File: src/rtl/mem_port_arbiter_if.sv
// Bus bundle for mem_port_arbiter: the two cache refill ports on one side,
// the single-port backing memory on the other.
// master: the arbiter's view. slave: the requesters' and memory's view.
interface mem_port_arbiter_if #(
  parameter int ADDR_W = 32,
  parameter int DATA_W = 32
);
  logic [1:0]        p_req;
  logic [1:0]        p_we;
  logic [ADDR_W-1:0] p_addr0;
  logic [ADDR_W-1:0] p_addr1;
  logic [DATA_W-1:0] p_wdata1;
  logic [1:0]        p_grant;
  logic [1:0]        p_beat;
  logic [DATA_W-1:0] p_rdata;
  logic [1:0]        p_done;
  logic              mem_req;
  logic              mem_we;
  logic [ADDR_W-1:0] mem_addr;
  logic [DATA_W-1:0] mem_wdata;
  logic [DATA_W-1:0] mem_rdata;
  logic              mem_ack;

  modport master (
    input  p_req, p_we, p_addr0, p_addr1, p_wdata1, mem_rdata, mem_ack,
    output p_grant, p_beat, p_rdata, p_done, mem_req, mem_we, mem_addr, mem_wdata
  );

  modport slave (
    output p_req, p_we, p_addr0, p_addr1, p_wdata1, mem_rdata, mem_ack,
    input  p_grant, p_beat, p_rdata, p_done, mem_req, mem_we, mem_addr, mem_wdata
  );
endinterface

File: src/rtl/mem_port_arbiter.sv
// mem_port_arbiter: shares one single-port memory between the instruction
// refill port (0, read-only) and the data refill/writeback port (1).
// Each grant runs a BURST_LEN-word burst at the line base address, then
// pulses p_done for the owner and returns to IDLE.
// Optional build macro MEM_ARB_DPRIO_EN: port 1 wins simultaneous requests
// instead of the default round-robin choice.
module mem_port_arbiter #(
  parameter int ADDR_W    = 32,
  parameter int DATA_W    = 32,
  parameter int BURST_LEN = 4
) (
  input  logic               clk,
  input  logic               rstn,
  mem_port_arbiter_if.master bus
);

  localparam int BYTES   = DATA_W / 8;
  localparam int OFF_LSB = $clog2(BYTES);
  localparam int CNT_W   = (BURST_LEN > 1) ? $clog2(BURST_LEN) : 1;
  localparam logic [ADDR_W-1:0] LINE_MASK = ADDR_W'(BURST_LEN * BYTES - 1);
  localparam logic [CNT_W-1:0]  LAST_BEAT = CNT_W'(BURST_LEN - 1);

  typedef enum logic [1:0] {IDLE, XFER, DONE} state_t;

  state_t            state_q, state_d;
  logic              owner_q, owner_d;   // 0 = port 0, 1 = port 1
  logic              we_q, we_d;
  logic              rr_q, rr_d;         // port preferred on a tie
  logic [ADDR_W-1:0] base_q, base_d;
  logic [CNT_W-1:0]  beat_q, beat_d;

  logic              win;
  logic [1:0]        owner_oh;
  logic [ADDR_W-1:0] beat_off;
  logic [ADDR_W-1:0] beat_addr;

  assign owner_oh = owner_q ? 2'b10 : 2'b01;

  // Beat address: offset added inside the line only, so it can never carry
  // into the line-base bits.
  assign beat_off  = ADDR_W'(beat_q) << OFF_LSB;
  assign beat_addr = (base_q & ~LINE_MASK) | ((base_q + beat_off) & LINE_MASK);

  // Winner selection among the current requests.
  always_comb begin
    win = bus.p_req[1];
    if (bus.p_req == 2'b11) begin
`ifdef MEM_ARB_DPRIO_EN
      win = 1'b1;
`else
      win = rr_q;
`endif
    end
  end

  // Next-state and output decode for IDLE -> XFER -> DONE -> IDLE.
  always_comb begin
    // NOTE: every output and next-state value gets a default first so no path
    // through the case leaves one unassigned and infers a latch.
    state_d       = state_q;
    owner_d       = owner_q;
    we_d          = we_q;
    rr_d          = rr_q;
    base_d        = base_q;
    beat_d        = beat_q;
    bus.p_grant   = '0;
    bus.p_beat    = '0;
    bus.p_rdata   = '0;
    bus.p_done    = '0;
    bus.mem_req   = 1'b0;
    bus.mem_we    = 1'b0;
    bus.mem_addr  = '0;
    bus.mem_wdata = '0;

    unique case (state_q)
      IDLE: begin
        if (|bus.p_req) begin
          state_d = XFER;
          owner_d = win;
          // Port 0 is read-only: its write bit is masked off.
          we_d    = bus.p_we[win] & win;
          base_d  = win ? bus.p_addr1 : bus.p_addr0;
          beat_d  = '0;
          rr_d    = ~win;
        end
      end
      XFER: begin
        bus.p_grant   = owner_oh;
        bus.mem_req   = 1'b1;
        bus.mem_we    = we_q;
        bus.mem_addr  = beat_addr;
        bus.mem_wdata = bus.p_wdata1;
        if (bus.mem_ack) begin
          bus.p_beat = owner_oh;
          if (!we_q) bus.p_rdata = bus.mem_rdata;
          if (beat_q == LAST_BEAT) begin
            beat_d  = '0;
            state_d = DONE;
          end else begin
            beat_d  = beat_q + CNT_W'(1);
          end
        end
      end
      DONE: begin
        bus.p_grant = owner_oh;
        bus.p_done  = owner_oh;
        state_d     = IDLE;
      end
      default: state_d = IDLE;
    endcase
  end

  // State and burst-context registers; reset abandons any burst in flight.
  always_ff @(posedge clk or negedge rstn) begin
    if (!rstn) begin
      state_q <= IDLE;
      owner_q <= 1'b0;
      we_q    <= 1'b0;
      rr_q    <= 1'b0;
      base_q  <= '0;
      beat_q  <= '0;
    end else begin
      // NOTE: non-blocking assignments so every register samples the
      // pre-edge values computed above, independent of statement order.
      state_q <= state_d;
      owner_q <= owner_d;
      we_q    <= we_d;
      rr_q    <= rr_d;
      base_q  <= base_d;
      beat_q  <= beat_d;
    end
  end

endmodule
File: src/flat_wrapper.sv
// flat-port wrapper written by rule: the top's interface ports become plain ports
module mem_port_arbiter_flat 
#(
  parameter int ADDR_W    = 32,
  parameter int DATA_W    = 32,
  parameter int BURST_LEN = 4
)
  (clk, rstn, bus_p_req, bus_p_we, bus_p_addr0, bus_p_addr1, bus_p_wdata1, bus_mem_rdata, bus_mem_ack, bus_p_grant, bus_p_beat, bus_p_rdata, bus_p_done, bus_mem_req, bus_mem_we, bus_mem_addr, bus_mem_wdata);
  mem_port_arbiter_if #(.ADDR_W(ADDR_W), .DATA_W(DATA_W)) bus_i ();
  input  logic clk;
  input  logic rstn;
  input wire logic [$bits(bus_i.p_req)-1:0] bus_p_req;
  input wire logic [$bits(bus_i.p_we)-1:0] bus_p_we;
  input wire logic [$bits(bus_i.p_addr0)-1:0] bus_p_addr0;
  input wire logic [$bits(bus_i.p_addr1)-1:0] bus_p_addr1;
  input wire logic [$bits(bus_i.p_wdata1)-1:0] bus_p_wdata1;
  input wire logic [$bits(bus_i.mem_rdata)-1:0] bus_mem_rdata;
  input wire logic [$bits(bus_i.mem_ack)-1:0] bus_mem_ack;
  output wire logic [$bits(bus_i.p_grant)-1:0] bus_p_grant;
  output wire logic [$bits(bus_i.p_beat)-1:0] bus_p_beat;
  output wire logic [$bits(bus_i.p_rdata)-1:0] bus_p_rdata;
  output wire logic [$bits(bus_i.p_done)-1:0] bus_p_done;
  output wire logic [$bits(bus_i.mem_req)-1:0] bus_mem_req;
  output wire logic [$bits(bus_i.mem_we)-1:0] bus_mem_we;
  output wire logic [$bits(bus_i.mem_addr)-1:0] bus_mem_addr;
  output wire logic [$bits(bus_i.mem_wdata)-1:0] bus_mem_wdata;
  assign bus_i.p_req = bus_p_req;
  assign bus_i.p_we = bus_p_we;
  assign bus_i.p_addr0 = bus_p_addr0;
  assign bus_i.p_addr1 = bus_p_addr1;
  assign bus_i.p_wdata1 = bus_p_wdata1;
  assign bus_i.mem_rdata = bus_mem_rdata;
  assign bus_i.mem_ack = bus_mem_ack;
  assign bus_p_grant = bus_i.p_grant;
  assign bus_p_beat = bus_i.p_beat;
  assign bus_p_rdata = bus_i.p_rdata;
  assign bus_p_done = bus_i.p_done;
  assign bus_mem_req = bus_i.mem_req;
  assign bus_mem_we = bus_i.mem_we;
  assign bus_mem_addr = bus_i.mem_addr;
  assign bus_mem_wdata = bus_i.mem_wdata;
  mem_port_arbiter #(.ADDR_W(ADDR_W), .DATA_W(DATA_W), .BURST_LEN(BURST_LEN)) u_core (.clk(clk), .rstn(rstn), .bus(bus_i));
endmodule
File: config.mk
export PLATFORM = ihp-sg13g2
export DESIGN_NAME = mem_port_arbiter_flat
export DESIGN_NICKNAME = d
export VERILOG_FILES = /design/src/rtl/mem_port_arbiter_if.sv /design/src/rtl/mem_port_arbiter.sv /design/src/flat_wrapper.sv
export SDC_FILE = /design/constraint.sdc
export NUM_CORES = 1
export LEC_CHECK = 0
export ABC_CLOCK_PERIOD_IN_PS = 990
export BUFFER_PORTS_ARGS = -buffer_cell sg13g2_buf_2
export CAP_MARGIN = 10
export CORE_ASPECT_RATIO = 1.25
export CORE_MARGIN = 22
export CORE_UTILIZATION = 43
export CTS_BUF_LIST = sg13g2_buf_4
export CTS_CLUSTER_SIZE = 7
export DETAILED_ROUTE_END_ITERATION = 6
export PLACE_DENSITY = 0.88
export SYNTH_ARGS = -nofsm -noshare
export SYNTH_HDL_FRONTEND = slang
export SYNTH_SLANG_ARGS = --single-unit
File: constraint.sdc
create_clock -name clk -period 0.99 [get_ports clk]
set_input_delay 0.099 -clock clk [delete_from_list [all_inputs] [get_ports clk]]
set_output_delay 0.099 -clock clk [all_outputs]
set_load 0.02 [all_outputs]
# After elaboration in Yosys (flattened, before gate mapping)
# Index checks and enable logic that the tools add are counted.
[op_classes]
bitwise_logic = 3
order_cmp = 1
n_addsub = 2
n_eq_ne = 7
reduce_logical = 7
mux = 24
[ops]
columns = ["operator", "count"]
rows = [
  ["$mux W32", 6],
  ["$or A32 B4 Y32", 1],
  ["$mux W2", 11],
  ["$pmux W2 S2", 2],
  ["$eq A2 B2 Y1 const B", 3],
  ["$reduce_and A3 Y1", 2],
  ["$mux W1", 5],
  ["$add A4 B4 Y4", 1],
  ["$ne A2 B1 Y1 const B", 2],
  ["$reduce_or A2 Y1", 2],
  ["$add A2 B1 Y2 const B", 1],
  ["$eq A2 B1 Y1 const B", 1],
  ["$logic_not A2 Y1", 1],
  ["$lt A1 B2 Y1 const B", 1],
  ["$ne A2 B2 Y1 const B", 1],
  ["$reduce_and A2 Y1", 1],
  ["$reduce_bool A2 Y1", 1],
  ["$and A1 B1 Y1", 1],
  ["$not A1 Y1", 1],
]
[totals]
elab_cells = 50
input_bits = 135
output_inout_bits = 104
regBits = 39

# Logic depth before layout (Yosys ltp)
# Gate-level depths: netlist of run 1.
[logic_depth]
depth_word = 5
depth_mapped = 6
depth_no_buf = 3

# Worst setup path before layout of run 1
# Ideal clock, no wire load.
[synth_path]
path_type = "flip-flop to output port"
start = "reg u_core.state_q[0]"
end = "out bus_p_rdata[0]"
path_stages_with_launch = 5
arrival_ns = 0.820
n_path_buf = 1
required_ns = 0.891
path_slack_ns = 0.071
cell_sequence = "dfrbpq_1 > nand3b_1 > nor2_2 > buf_8 > and2_1"
[synth_via]
elab_chain_cells = 2
[synth_rtl]
columns = ["item", "line_no", "rtl"]
rows = [
  ["from (decl)", "mem_port_arbiter.sv:25", "state_t state_q, state_d;"],
  ["from (signal assigned)", "mem_port_arbiter.sv:125", "state_q <= state_d;"],
  ["$eq A2 B1 Y1", "mem_port_arbiter.sv:75", "unique case (state_q)"],
  ["$mux W32", "mem_port_arbiter.sv:75", ""],
  ["to (decl)", "flat_wrapper.sv:21", "output wire logic [$bits(bus_i.p_rdata)-1:0] bus_p_rdata;"],
]
# Every way passes these cells.

# Worst setup path after layout of run 1
[layout_path]
start = "reg u_core.state_q[0]"
end = "out bus_p_rdata[21]"
# The elaborated chain is that of the path after synthesis.

==> results of run 1 <==
[where the power goes]
group          internal, W  total [W]  switching, W
clock network     0.000337   0.000740      0.000403
logic              0.00499    0.00892       0.00393
registers          0.00313    0.00348      0.000355
[cell type report]
| class | count | share of cell area, % |
|---|---|---|
| clock inverters | 1 | 0.0563 |
| inverters | 6 | 0.394 |
| flip-flops and latches | 39 | 19.8 |
| multi-input cells | 261 | 26.8 |
| clock buffers | 9 | 1.35 |
| repair buffers | 328 | 51.6 |
[logic make-up after synthesis]
| kind of cell | Yosys count | share of synthesized area [%] |
|---|---|---|
| flops | 39 | 39.6 |
| xor+xnor | 3 | 0.903 |
| simple gates | 215 | 43.0 |
| compound gates | 43 | 8.24 |
| buf+inv | 45 | 8.28 |
[layer usage]
metal / global-route usage (%) / routed length, um / part of all wire, % / up-vias
Metal5: 0 / 38 / 0.14 / -
Metal4: 1.39 / 3320 / 12 / 9
Metal3: 18.2 / 10500 / 39 / 458
Metal2: 38.5 / 13300 / 49 / 2190
Metal1: - / - / - / 1849
[through the flow]
stage	setup TNS, ns	utilization, %	instances
2_1_floorplan	0	-	345
3_3_place_gp	0	65.7	617
3_5_place_dp	-0.00396	65.7	617
4_1_cts	-12.54	81.7	635
5_1_grt	-30.77	87.3	644
6_report	-22.87	87.3	644
[worst max-delay path: stages, from the launching register on]
cell	delay (ns)
dfrbpq_2	0.21
nand3b_1	0.13
nor2_2	0.09
buf_8	0.10
buf_16	0.08
buf_16	0.07
and2_2	0.13
buf_8	0.09
[worst max-delay path by stage]
stage / from / endpoint / slack [ns] / cells past startpoint
after floorplan: u_core.state_q[0] / bus_p_rdata[0] / 0.07 / 4
final: u_core.state_q[0] / bus_p_rdata[21] / -0.25 / 7
after global placement: u_core.state_q[0] / bus_p_rdata[25] / 0.05 / 6
after CTS: u_core.state_q[1] / bus_p_rdata[18] / -0.17 / 6
after detailed placement: u_core.state_q[1] / u_core.base_q[27] / -0.004 / 6
after global routing: u_core.state_q[1] / bus_p_rdata[21] / -0.31 / 7
[timing repair]
| item | 4_1_cts | 5_1_grt |
|---|---|---|
| pin swaps | 80 | 69 |
| gates resized for setup | 140 | 74 |
| endpoints found under the setup margin | 103 | 142 |
| setup buffers | 9 | 10 |
[cells in the final DEF, fill, tap and decap left out, types with 3 or more instances in the layout]
master and count:
nand2b_2 3, buf_2 165, and2_2 33, xnor2_1 3, buf_1 39, buf_16 16, buf_4 16, nor2_2 8
nand4_1 64, buf_8 101, nand3_1 35, and2_1 62, dfrbpq_1 38, nor2_1 3, inv_1 6, o21ai_1 39
[sequential cells by signal (all words and copies together) (netlist names)]
register	count
u_core.state_q	2
u_core.we_q	1
u_core.beat_q	2
u_core.owner_q	1
u_core.base_q	32
u_core.rr_q	1
==> impl_results.md, run 1 <==
- DPL Wire Length: 15.9 mm
- Final period util: 125%
- Top FF cell, synth: dfrbpq_1
- Clk slew on worst S/H paths: 0.05 ns
- Synth Cell Area: 4820 sq um
- Initial antenna violation count: 0
- Max-fanout violation count: 0
- PwrDens: 1360 nW/um^2
- P&R area growth vs syn: 101%
- Die Y: 162 um
- Initial DRC count: 573
- TritonCTS Buffers: 9
- RSZ-0062 raised after global routing: true
- Syn Area/Cell: 14.0 sq um
- Post-synthesis net count: 480
- Slew Limit Fails: 0
- Drt drc: 0
- Final #Nets: 780
- Vias per cell: 7.00
- Drt total wl: 27.1 mm
- Max Buffers Root-to-Sink: 2
- Worst-path fanout max: 8
- Starting density of the core: 43.5%
- Cells after Synth: 345
- Hold_sp: bus_p_we[1]
- Hold Path Class: in -> reg
- Worst setup SP type: flop
- Worst slew pin tran: 0.231 ns
- Req. time, crit path: 0.89 ns
- Share of Yosys cell area claimed by the top area cell type: 39.6%
- Hold Slack: 0.0497 ns
- Gr ovfl total: 0
- Critical Path AT: 1.14 ns
- R2R depth: 7
- Min Tclk post-route: 1.24 ns
- Peak supply drop: 13.2 mV
- Design area: 9670 sq um
- Post-DRT Antenna Nets: 0
- Total of max-cap violations: 0
- Tapcell Cnt: 0
- DR WL/cell: 42.1 um
- Crit. End Element: output pin
- Worst-Skew Late Latency: 0.23 ns
- # fillers: 282
- Core box area: 11100 sq um
- Vias: 4506
- Antenna diodes: 0
- Leakage: 245 nW
- Status: finished, violations left
- Sequential area share after synthesis: 39.6%
- Worst r2r src: u_core.state_q[1]
- Cell variety after synth: 20
- Clock skew: 0.0124 ns
- Relative slew slack: 90.8%
- CTS H-Tree Depth: 3
- Setup WS post-layout: -0.248 ns
- Vias in the first global route: 3887
- First-pass GRT wire length: 32.8 mm
- Setup WS pre-CTS: -0.00396 ns
- Failing checks: setup timing
- FF+latch count, synth: 39
- Most frequent cells after synthesis: and2_1 (95), nand4_1 (64), dfrbpq_1 (39), o21ai_1 (39), nand3_1 (35)
- Detailed Routing Iterations Pass 1: 5
- Synth Warn #: 1
- R2R Setup Slk: -0.22 ns
- # hold bufs at CTS: 0
- Largest cells by area after synthesis: dfrbpq_1 (40%), and2_1 (18%), nand4_1 (14%)
- Hold path endpoint: u_core.we_q
- Cell Rows: 31
- Register area: 1910 sq um
- DP Area: 7280 sq um
- Yosys top cell by area: dfrbpq_1
- CTS sink cnt: 39
- Final Setup Violations: 142
- Min-Delay Path Depth: 3
- Share of layout cells above drive strength 1: 53.4%
- CTS tree: built
- Final RePlAce weighted congestion: 0.650
- R2R Path End: u_core.beat_q[0]
- Overall Power: 0.0131 W
- Die span in x: 139 um
- Gr usage total: 13.8%
- Multi-input logic area: 2600 sq um
- Peak Freq: 0.808 GHz
- Largest net degree at the start of global routing: 9
- Final Hold Vio Count: 0
- IO Port Bufs: 237
- Most common cell in the synthesized netlist: and2_1
- CTS root buffer: buf_4
- IO Pins: 239
- Die area: 22500 sq um
- Critical path class: reg -> out
(Power assumes the default switching activity.)
==> run 2: changes to the inputs <==
Settings changed: BUFFER_PORTS_ARGS -buffer_cell sg13g2_buf_2 to default, CORE_UTILIZATION 43 to 55, DONT_BUFFER_PORTS from default to 1, PLACE_DENSITY 0.88 to 0.76.
==> run 2 against run 1 <==
  * Cell count decreased by 34%
  * First-iteration DRC count decreased by 55%
  * Clock skew decreased by 0.0080 ns
  * The flow still finishes with violations (setup timing)
  * Sequential share of layout area increased by 8.8 points
  * Via count decreased by 32%
  * Largest power group unchanged
  * Non-clock buffer count decreased by 219
  * Wire length decreased by 32%
  * Critical path type is now reg -> reg
  * Combinational power decreased by 36%
==> impl_results.md, run 2 (synthesized netlist as in run 1, its figures left out) <==
- Status: finished, violations left (unchanged)
- Failing checks: setup timing (unchanged)
- Final RePlAce weighted congestion: 0.713 (was 0.650)
- Critical Path AT: 1.30 ns (was 1.14 ns)
- Design area: 6710 sq um (was 9670 sq um)
- Setup WS post-layout: -0.221 ns (was -0.248 ns)
- DP Area: 5140 sq um (was 7280 sq um)
- Final Hold Vio Count: 0 (unchanged)
- CTS root buffer: buf_4 (unchanged)
- Core box area: 8520 sq um (was 11100 sq um)
- Total of max-cap violations: 0 (unchanged)
- Gr ovfl total: 0 (unchanged)
- Die span in x: 128 um (was 139 um)
- Tapcell Cnt: 0 (unchanged)
- Most frequent cells in the layout: and2_2 (87), nand4_1 (64), o21ai_1 (39) (was buf_2 (165), buf_8 (101), nand4_1 (64))
- Final period util: 122% (was 125%)
- Cell Rows: 27 (was 31)
- Clock skew: 0.00443 ns (was 0.0124 ns)
- Multi-input logic area: 2710 sq um (was 2600 sq um)
- Setup TNS: -12.87 ns (was -22.87 ns)
- Commonest non-fill, non-tap cell in the layout: and2_2 (was buf_2)
- Vias in the first global route: 2835 (was 3887)
- Detailed Routing Iterations Pass 1: 4 (was 5)
- Req. time, crit path: 1.08 ns (was 0.89 ns)
- Worst-Skew Late Latency: 0.22 ns (was 0.23 ns)
- Post-layout util: 78.7% (was 87.3%)
- Final #Nets: 561 (was 780)
- Worst slew pin tran: 0.241 ns (was 0.231 ns)
- Metal3 Routed Length: 7.78 mm (was 10.5 mm)
- IO Port Bufs: 0 (was 237)
- Leakage: 194 nW (was 245 nW)
- CTS tree: built (unchanged)
- Post-DRT Antenna Nets: 0 (unchanged)
- Worst setup SP type: flop (unchanged)
- Vias: 3086 (was 4506)
- Max Buffers Root-to-Sink: 2 (unchanged)
- Largest registers: u_core.base_q: 32 flops, u_core.beat_q: 2 flops, u_core.state_q: 2 flops (unchanged)
- Post-route Metal2 wirelength: 9.38 mm (was 13.3 mm)
- DR WL/cell: 43.3 um (was 42.1 um)
- PwrDens: 1470 nW/um^2 (was 1360 nW/um^2)
- Die Y: 149 um (was 162 um)
- RSZ-0062 raised after global routing: true (unchanged)
- IO Pins: 239 (unchanged)
- CTS sink cnt: 39 (unchanged)
- Drt drc: 0 (unchanged)
- Largest register by flop count: u_core.base_q (unchanged)
- Relative slew slack: 90.4% (was 90.8%)
- Min Tclk post-route: 1.21 ns (was 1.24 ns)
- TritonCTS Buffers: 9 (unchanged)
- Overall Power: 0.00984 W (was 0.0131 W)
- Drt total wl: 18.4 mm (was 27.1 mm)
- Gr usage total: 11.6% (was 13.8%)
- Antenna diodes: 0 (unchanged)
- Share of layout cells above drive strength 1: 39.5% (was 53.4%)
- DPL Wire Length: 12.7 mm (was 15.9 mm)
- Max reg flops: 32 (unchanged)
- Die area: 19000 sq um (was 22500 sq um)
- First-pass GRT wire length: 23.4 mm (was 32.8 mm)
- Setup WS pre-CTS: -0.0356 ns (was -0.00396 ns)
- Hold Path Class: in -> reg (unchanged)
- CTS H-Tree Depth: 3 (unchanged)
- Vias per cell: 7.26 (was 7.00)
- Max-fanout violation count: 0 (unchanged)
- # fillers: 318 (was 282)
- Starting density of the core: 56.6% (was 43.5%)
- P&R area growth vs syn: 39.2% (was 101%)
- Initial antenna violation count: 0 (unchanged)
- Clk slew on worst S/H paths: 0.04 ns (was 0.05 ns)
- Slew Limit Fails: 0 (unchanged)
- Peak Freq: 0.826 GHz (was 0.808 GHz)
- Crit. End Element: flop (was output pin)
- Worst-path fanout max: 8 (unchanged)
- Peak supply drop: 19.1 mV (was 13.2 mV)
- Critical path class: reg -> reg (was reg -> out)
- Largest net degree at the start of global routing: 36 (was 9)
- Metal4 Wirelength: 1.20 mm (was 3.32 mm)
- Initial DRC count: 259 (was 573)
- Final Setup Violations: 127 (was 142)
- Register area: 1910 sq um (about the same)
run 2: final cells by class:
type | instances | share of cell area (%)
inverters | 6 | 0.568
clock buffers | 9 | 1.95
clock inverters | 1 | 0.0811
flip-flops and latches | 39 | 28.5
multi-input cells | 261 | 40.4
repair buffers | 109 | 28.5
run 2: path summary, 6_finish.rpt:
path                              startpoint                end  slack [ns]  cells past startpoint
max                        u_core.state_q[1]  u_core.base_q[22]       -0.22                      9
min                             bus_p_req[1]  u_core.base_q[18]        0.01                      2
max reg2reg                u_core.state_q[1]  u_core.base_q[22]       -0.22                      9
min reg2reg                      u_core.rr_q        u_core.rr_q        0.32                      2
max in group asynchronous               rstn  u_core.base_q[27]        0.05                      4
min in group asynchronous               rstn  u_core.state_q[0]        0.40                      1
run 2: power by group:
part | switching, W | total [W] | internal [W]
clock | 0.000347 | 0.000683 | 0.000336
combinational | 0.00288 | 0.00573 | 0.00284
sequential | 0.000298 | 0.00343 | 0.00313
run 2: worst max-delay path: stages, from the launching register on:
cell      delay, ns
dfrbpq_2       0.19
buf_1          0.08
buf_2          0.09
buf_8          0.08
nor2_2         0.12
buf_2          0.12
buf_8          0.09
buf_16         0.07
nand4_1        0.14
nand3_1        0.09
run 2: per-stage QoR:
stage | hold WS [ns] | instances
2_1_floorplan | 0.196 | 345
3_3_place_gp | 0.209 | 362
3_5_place_dp | 0.212 | 362
4_1_cts | 0.000598 | 412
5_1_grt | 0.00389 | 425
6_report | 0.0138 | 425
run 2: what timing repair did:
item                       4_1_cts  5_1_grt
setup buffers                   17        6
hold endpoints to repair        43        5
setup endpoints to repair      112      147
pin swaps                       79       84
resized for setup              124       44
hold buffers                    23        5
run 2: layer usage:
layer	up-vias	track usage, %	part of all wire [%]
Metal3	185	16.5	42
Metal4	2	0.426	6.5
Metal2	1487	31.1	51
Metal1	1412	-	-
Metal5	-	0	0.20
==> run 3: changes to the inputs <==
Settings changed: CORE_MARGIN 22 to 24, HOLD_SLACK_MARGIN from default to 0.03.
==> run 3 against run 2 <==
  * The flow finishes with violations (fanout limit, setup timing)
  * Core utilization is 12 points higher
  * Non-clock buffer count grew 48
  * Register-to-register slack got worse by 0.02 ns
  * Wire length up 21%
==> impl_results.md, run 3 (synthesized netlist as in run 1, its figures left out) <==
- Gr ovfl total: 0 (unchanged)
- Worst-path fanout max: 8 (unchanged)
- Min-Delay Path Depth: 2 (unchanged)
- Final RePlAce weighted congestion: 0.723 (was 0.713)
- Largest net degree at the start of global routing: 40 (was 36)
- Antenna diodes: 0 (unchanged)
- Most frequent cells in the layout: and2_2 (95), dlygate4sd3_1 (68), nand4_1 (64) (was and2_2 (87), nand4_1 (64), o21ai_1 (39))
- Critical Path AT: 1.31 ns (was 1.30 ns)
- Vias in the first global route: 3090 (was 2835)
- PwrDens: 1410 nW/um^2 (was 1470 nW/um^2)
- Overall Power: 0.0109 W (was 0.00984 W)
- Slew Limit Fails: 0 (unchanged)
- Critical path class: reg -> reg (unchanged)
- Clk slew on worst S/H paths: 0.05 ns (was 0.04 ns)
- Slowest cell on crit path: dfrbpq_2 (unchanged)
- Die Y: 153 um (was 149 um)
- Core box area: 8520 sq um (unchanged)
- Die area: 20100 sq um (was 19000 sq um)
- Worst r2r src: u_core.state_q[0] (was u_core.state_q[1])
- DP Area: 5060 sq um (was 5140 sq um)
- Cell Rows: 27 (unchanged)
- CP startpoint: u_core.state_q[0] (was u_core.state_q[1])
- Initial antenna violation count: 0 (unchanged)
- Setup WS post-layout: -0.236 ns (was -0.221 ns)
- Tapcell Cnt: 0 (unchanged)
- Buf+Inv Stages, Crit Path: 5 (was 6)
- Worst slew pin tran: 0.204 ns (was 0.241 ns)
- Clock skew: 0.0102 ns (was 0.00443 ns)
- Final period util: 124% (was 122%)
- Final #Nets: 609 (was 561)
- P&R area growth vs syn: 60.6% (was 39.2%)
- Total of max-cap violations: 0 (unchanged)
- Gr usage total: 12.6% (was 11.6%)
- Placed insts: 361 (was 362)
- Final Hold Vio Count: 0 (unchanged)
- Largest register by flop count: u_core.base_q (unchanged)
- Vias: 3638 (was 3086)
- Peak supply drop: 15.9 mV (was 19.1 mV)
- # fillers: 215 (was 318)
- RSZ-0062 raised after global routing: true (unchanged)
- CTS tree: built (unchanged)
- Worst-Skew Late Latency: 0.23 ns (was 0.22 ns)
- Leakage: 158 nW (was 194 nW)
- Design area: 7750 sq um (was 6710 sq um)
- Max Buffers Root-to-Sink: 2 (unchanged)
- Non-filler cells in the finished layout: 473 (was 425)
- Commonest non-fill, non-tap cell in the layout: and2_2 (unchanged)
- Drt total wl: 22.3 mm (was 18.4 mm)
- IO Port Bufs: 0 (unchanged)
- R2R Setup Slk: -0.24 ns (was -0.22 ns)
- Post-DRT Antenna Nets: 0 (unchanged)
- Detailed Routing Iterations Pass 1: 5 (was 4)
- Min Tclk post-route: 1.23 ns (was 1.21 ns)
- TritonCTS Buffers: 9 (unchanged)
- Starting density of the core: 56.6% (unchanged)
- First-pass GRT wire length: 27.4 mm (was 23.4 mm)
- Status: finished, violations left (unchanged)
- Max-fanout violation count: 1 (was 0)
- DPL Wire Length: 13.1 mm (was 12.7 mm)
- IO Pins: 239 (unchanged)
- Failing checks: fanout limit, setup timing (was setup timing)
- Setup WS pre-CTS: -0.0842 ns (was -0.0356 ns)
- Vias per cell: 7.69 (was 7.26)
- Multi-input logic area: 2730 sq um (was 2710 sq um)
- Crit-path max cell delay: 0.20 ns (was 0.19 ns)
- Drt drc: 0 (unchanged)
- R2R Path End: u_core.base_q[16] (was u_core.base_q[22])
- Peak Freq: 0.816 GHz (was 0.826 GHz)
- Largest registers: u_core.base_q: 32 flops, u_core.beat_q: 2 flops, u_core.state_q: 2 flops (unchanged)
- Crit. End Element: flop (unchanged)
- Hold_sp: bus_p_req[0] (was bus_p_req[1])
- DR WL/cell: 47.2 um (was 43.3 um)
- Initial DRC count: 468 (was 259)
- CTS root buffer: buf_4 (unchanged)
- Final Setup Violations: 130 (was 127)
- Hold path endpoint: u_core.base_q[24] (was u_core.base_q[18])
- CTS sink cnt: 39 (unchanged)
- Max reg flops: 32 (unchanged)
- Worst path top cell family by delay: buffers and inverters (unchanged)
- Worst setup SP type: flop (unchanged)
- Share of layout cells above drive strength 1: 39.5% (about the same)
- R2R depth: 8 (was 9)
- Die span in x: 132 um (was 128 um)
- Register area: 1910 sq um (unchanged)
- Hold Path Class: in -> reg (unchanged)
- Req. time, crit path: 1.08 ns (about the same)
- Worst path cell trace: buf_1 > buf_2 > buf_2 > nor2_2 > buf_8 > buf_8 > nand4_1 > nand3_1 (was buf_1 > buf_2 > buf_8 > nor2_2 > buf_2 > buf_8 > buf_16 > nand4_1 > nand3_1)
- CTS H-Tree Depth: 3 (unchanged)
- Relative slew slack: 91.9% (was 90.4%)
## run 3: cell count changes in the layout (fill, tap and decap cells not counted)
cell / before / now
and2_1: 8 / 0
buf_1: 27 / 24
buf_8: 31 / 32
buf_4: 14 / 11
dlygate4sd3_1: 28 / 68
buf_16: 8 / 16
and2_2: 87 / 95
buf_2: 10 / 15
## run 3: how the worst max path moves through the flow
stage / to / cells past startpoint
after floorplan: bus_p_rdata[0] / 4
after global placement: bus_p_rdata[5] / 5
after detailed placement: bus_mem_wdata[4] / 7
after CTS: bus_p_rdata[10] / 5
after global routing: u_core.base_q[16] / 8
final: u_core.base_q[16] / 8
## run 3: layer usage
metal   share of wire, %  GRT usage, %  wire length, um  up-vias
Metal4                11         0.679             2540       10
Metal3                40          17.7             8940      339
Metal1                 -             -                -     1511
Metal5              0.22             0               49        -
Metal2                48          34.1            10800     1778
## run 3: area by class of cell
class | instances | area share, %
inverter | 6 | 0.492
clock buffer | 9 | 1.69
timing repair buffer | 157 | 37.8
sequential | 39 | 24.7
clock inverter | 1 | 0.0703
multi-input combinational | 261 | 35.2
## run 3: metrics by stage
| stage | util (%) | hold WS (ns) | setup TNS (ns) |
|---|---|---|---|
| floorplan | - | 0.196 | 0 |
| global placement | 59.3 | 0.208 | 0 |
| detailed placement | 59.4 | 0.216 | -0.719 |
| CTS | 82.7 | -0.0236 | -6.73 |
| global route | 90.9 | 0.0294 | -20.95 |
| finish | 90.9 | 0.0348 | -13.08 |
## run 3: repair_timing
action / in CTS / in global routing
hold buffers: 68 / 1
endpoints found under the hold margin: 74 / 39
gates resized for setup: 141 / 69
setup endpoints to repair: 99 / 142
setup buffers: 12 / 17
pin swaps: 74 / 86
## run 3: report_power, final
| part | internal (W) | total [W] | switching (W) |
|---|---|---|---|
| Sequential | 0.00313 | 0.00345 | 0.000324 |
| Clock | 0.000337 | 0.000739 | 0.000402 |
| Combinational | 0.00349 | 0.00674 | 0.00325 |
| Total | 0.00696 | 0.0109 | 0.00397 |
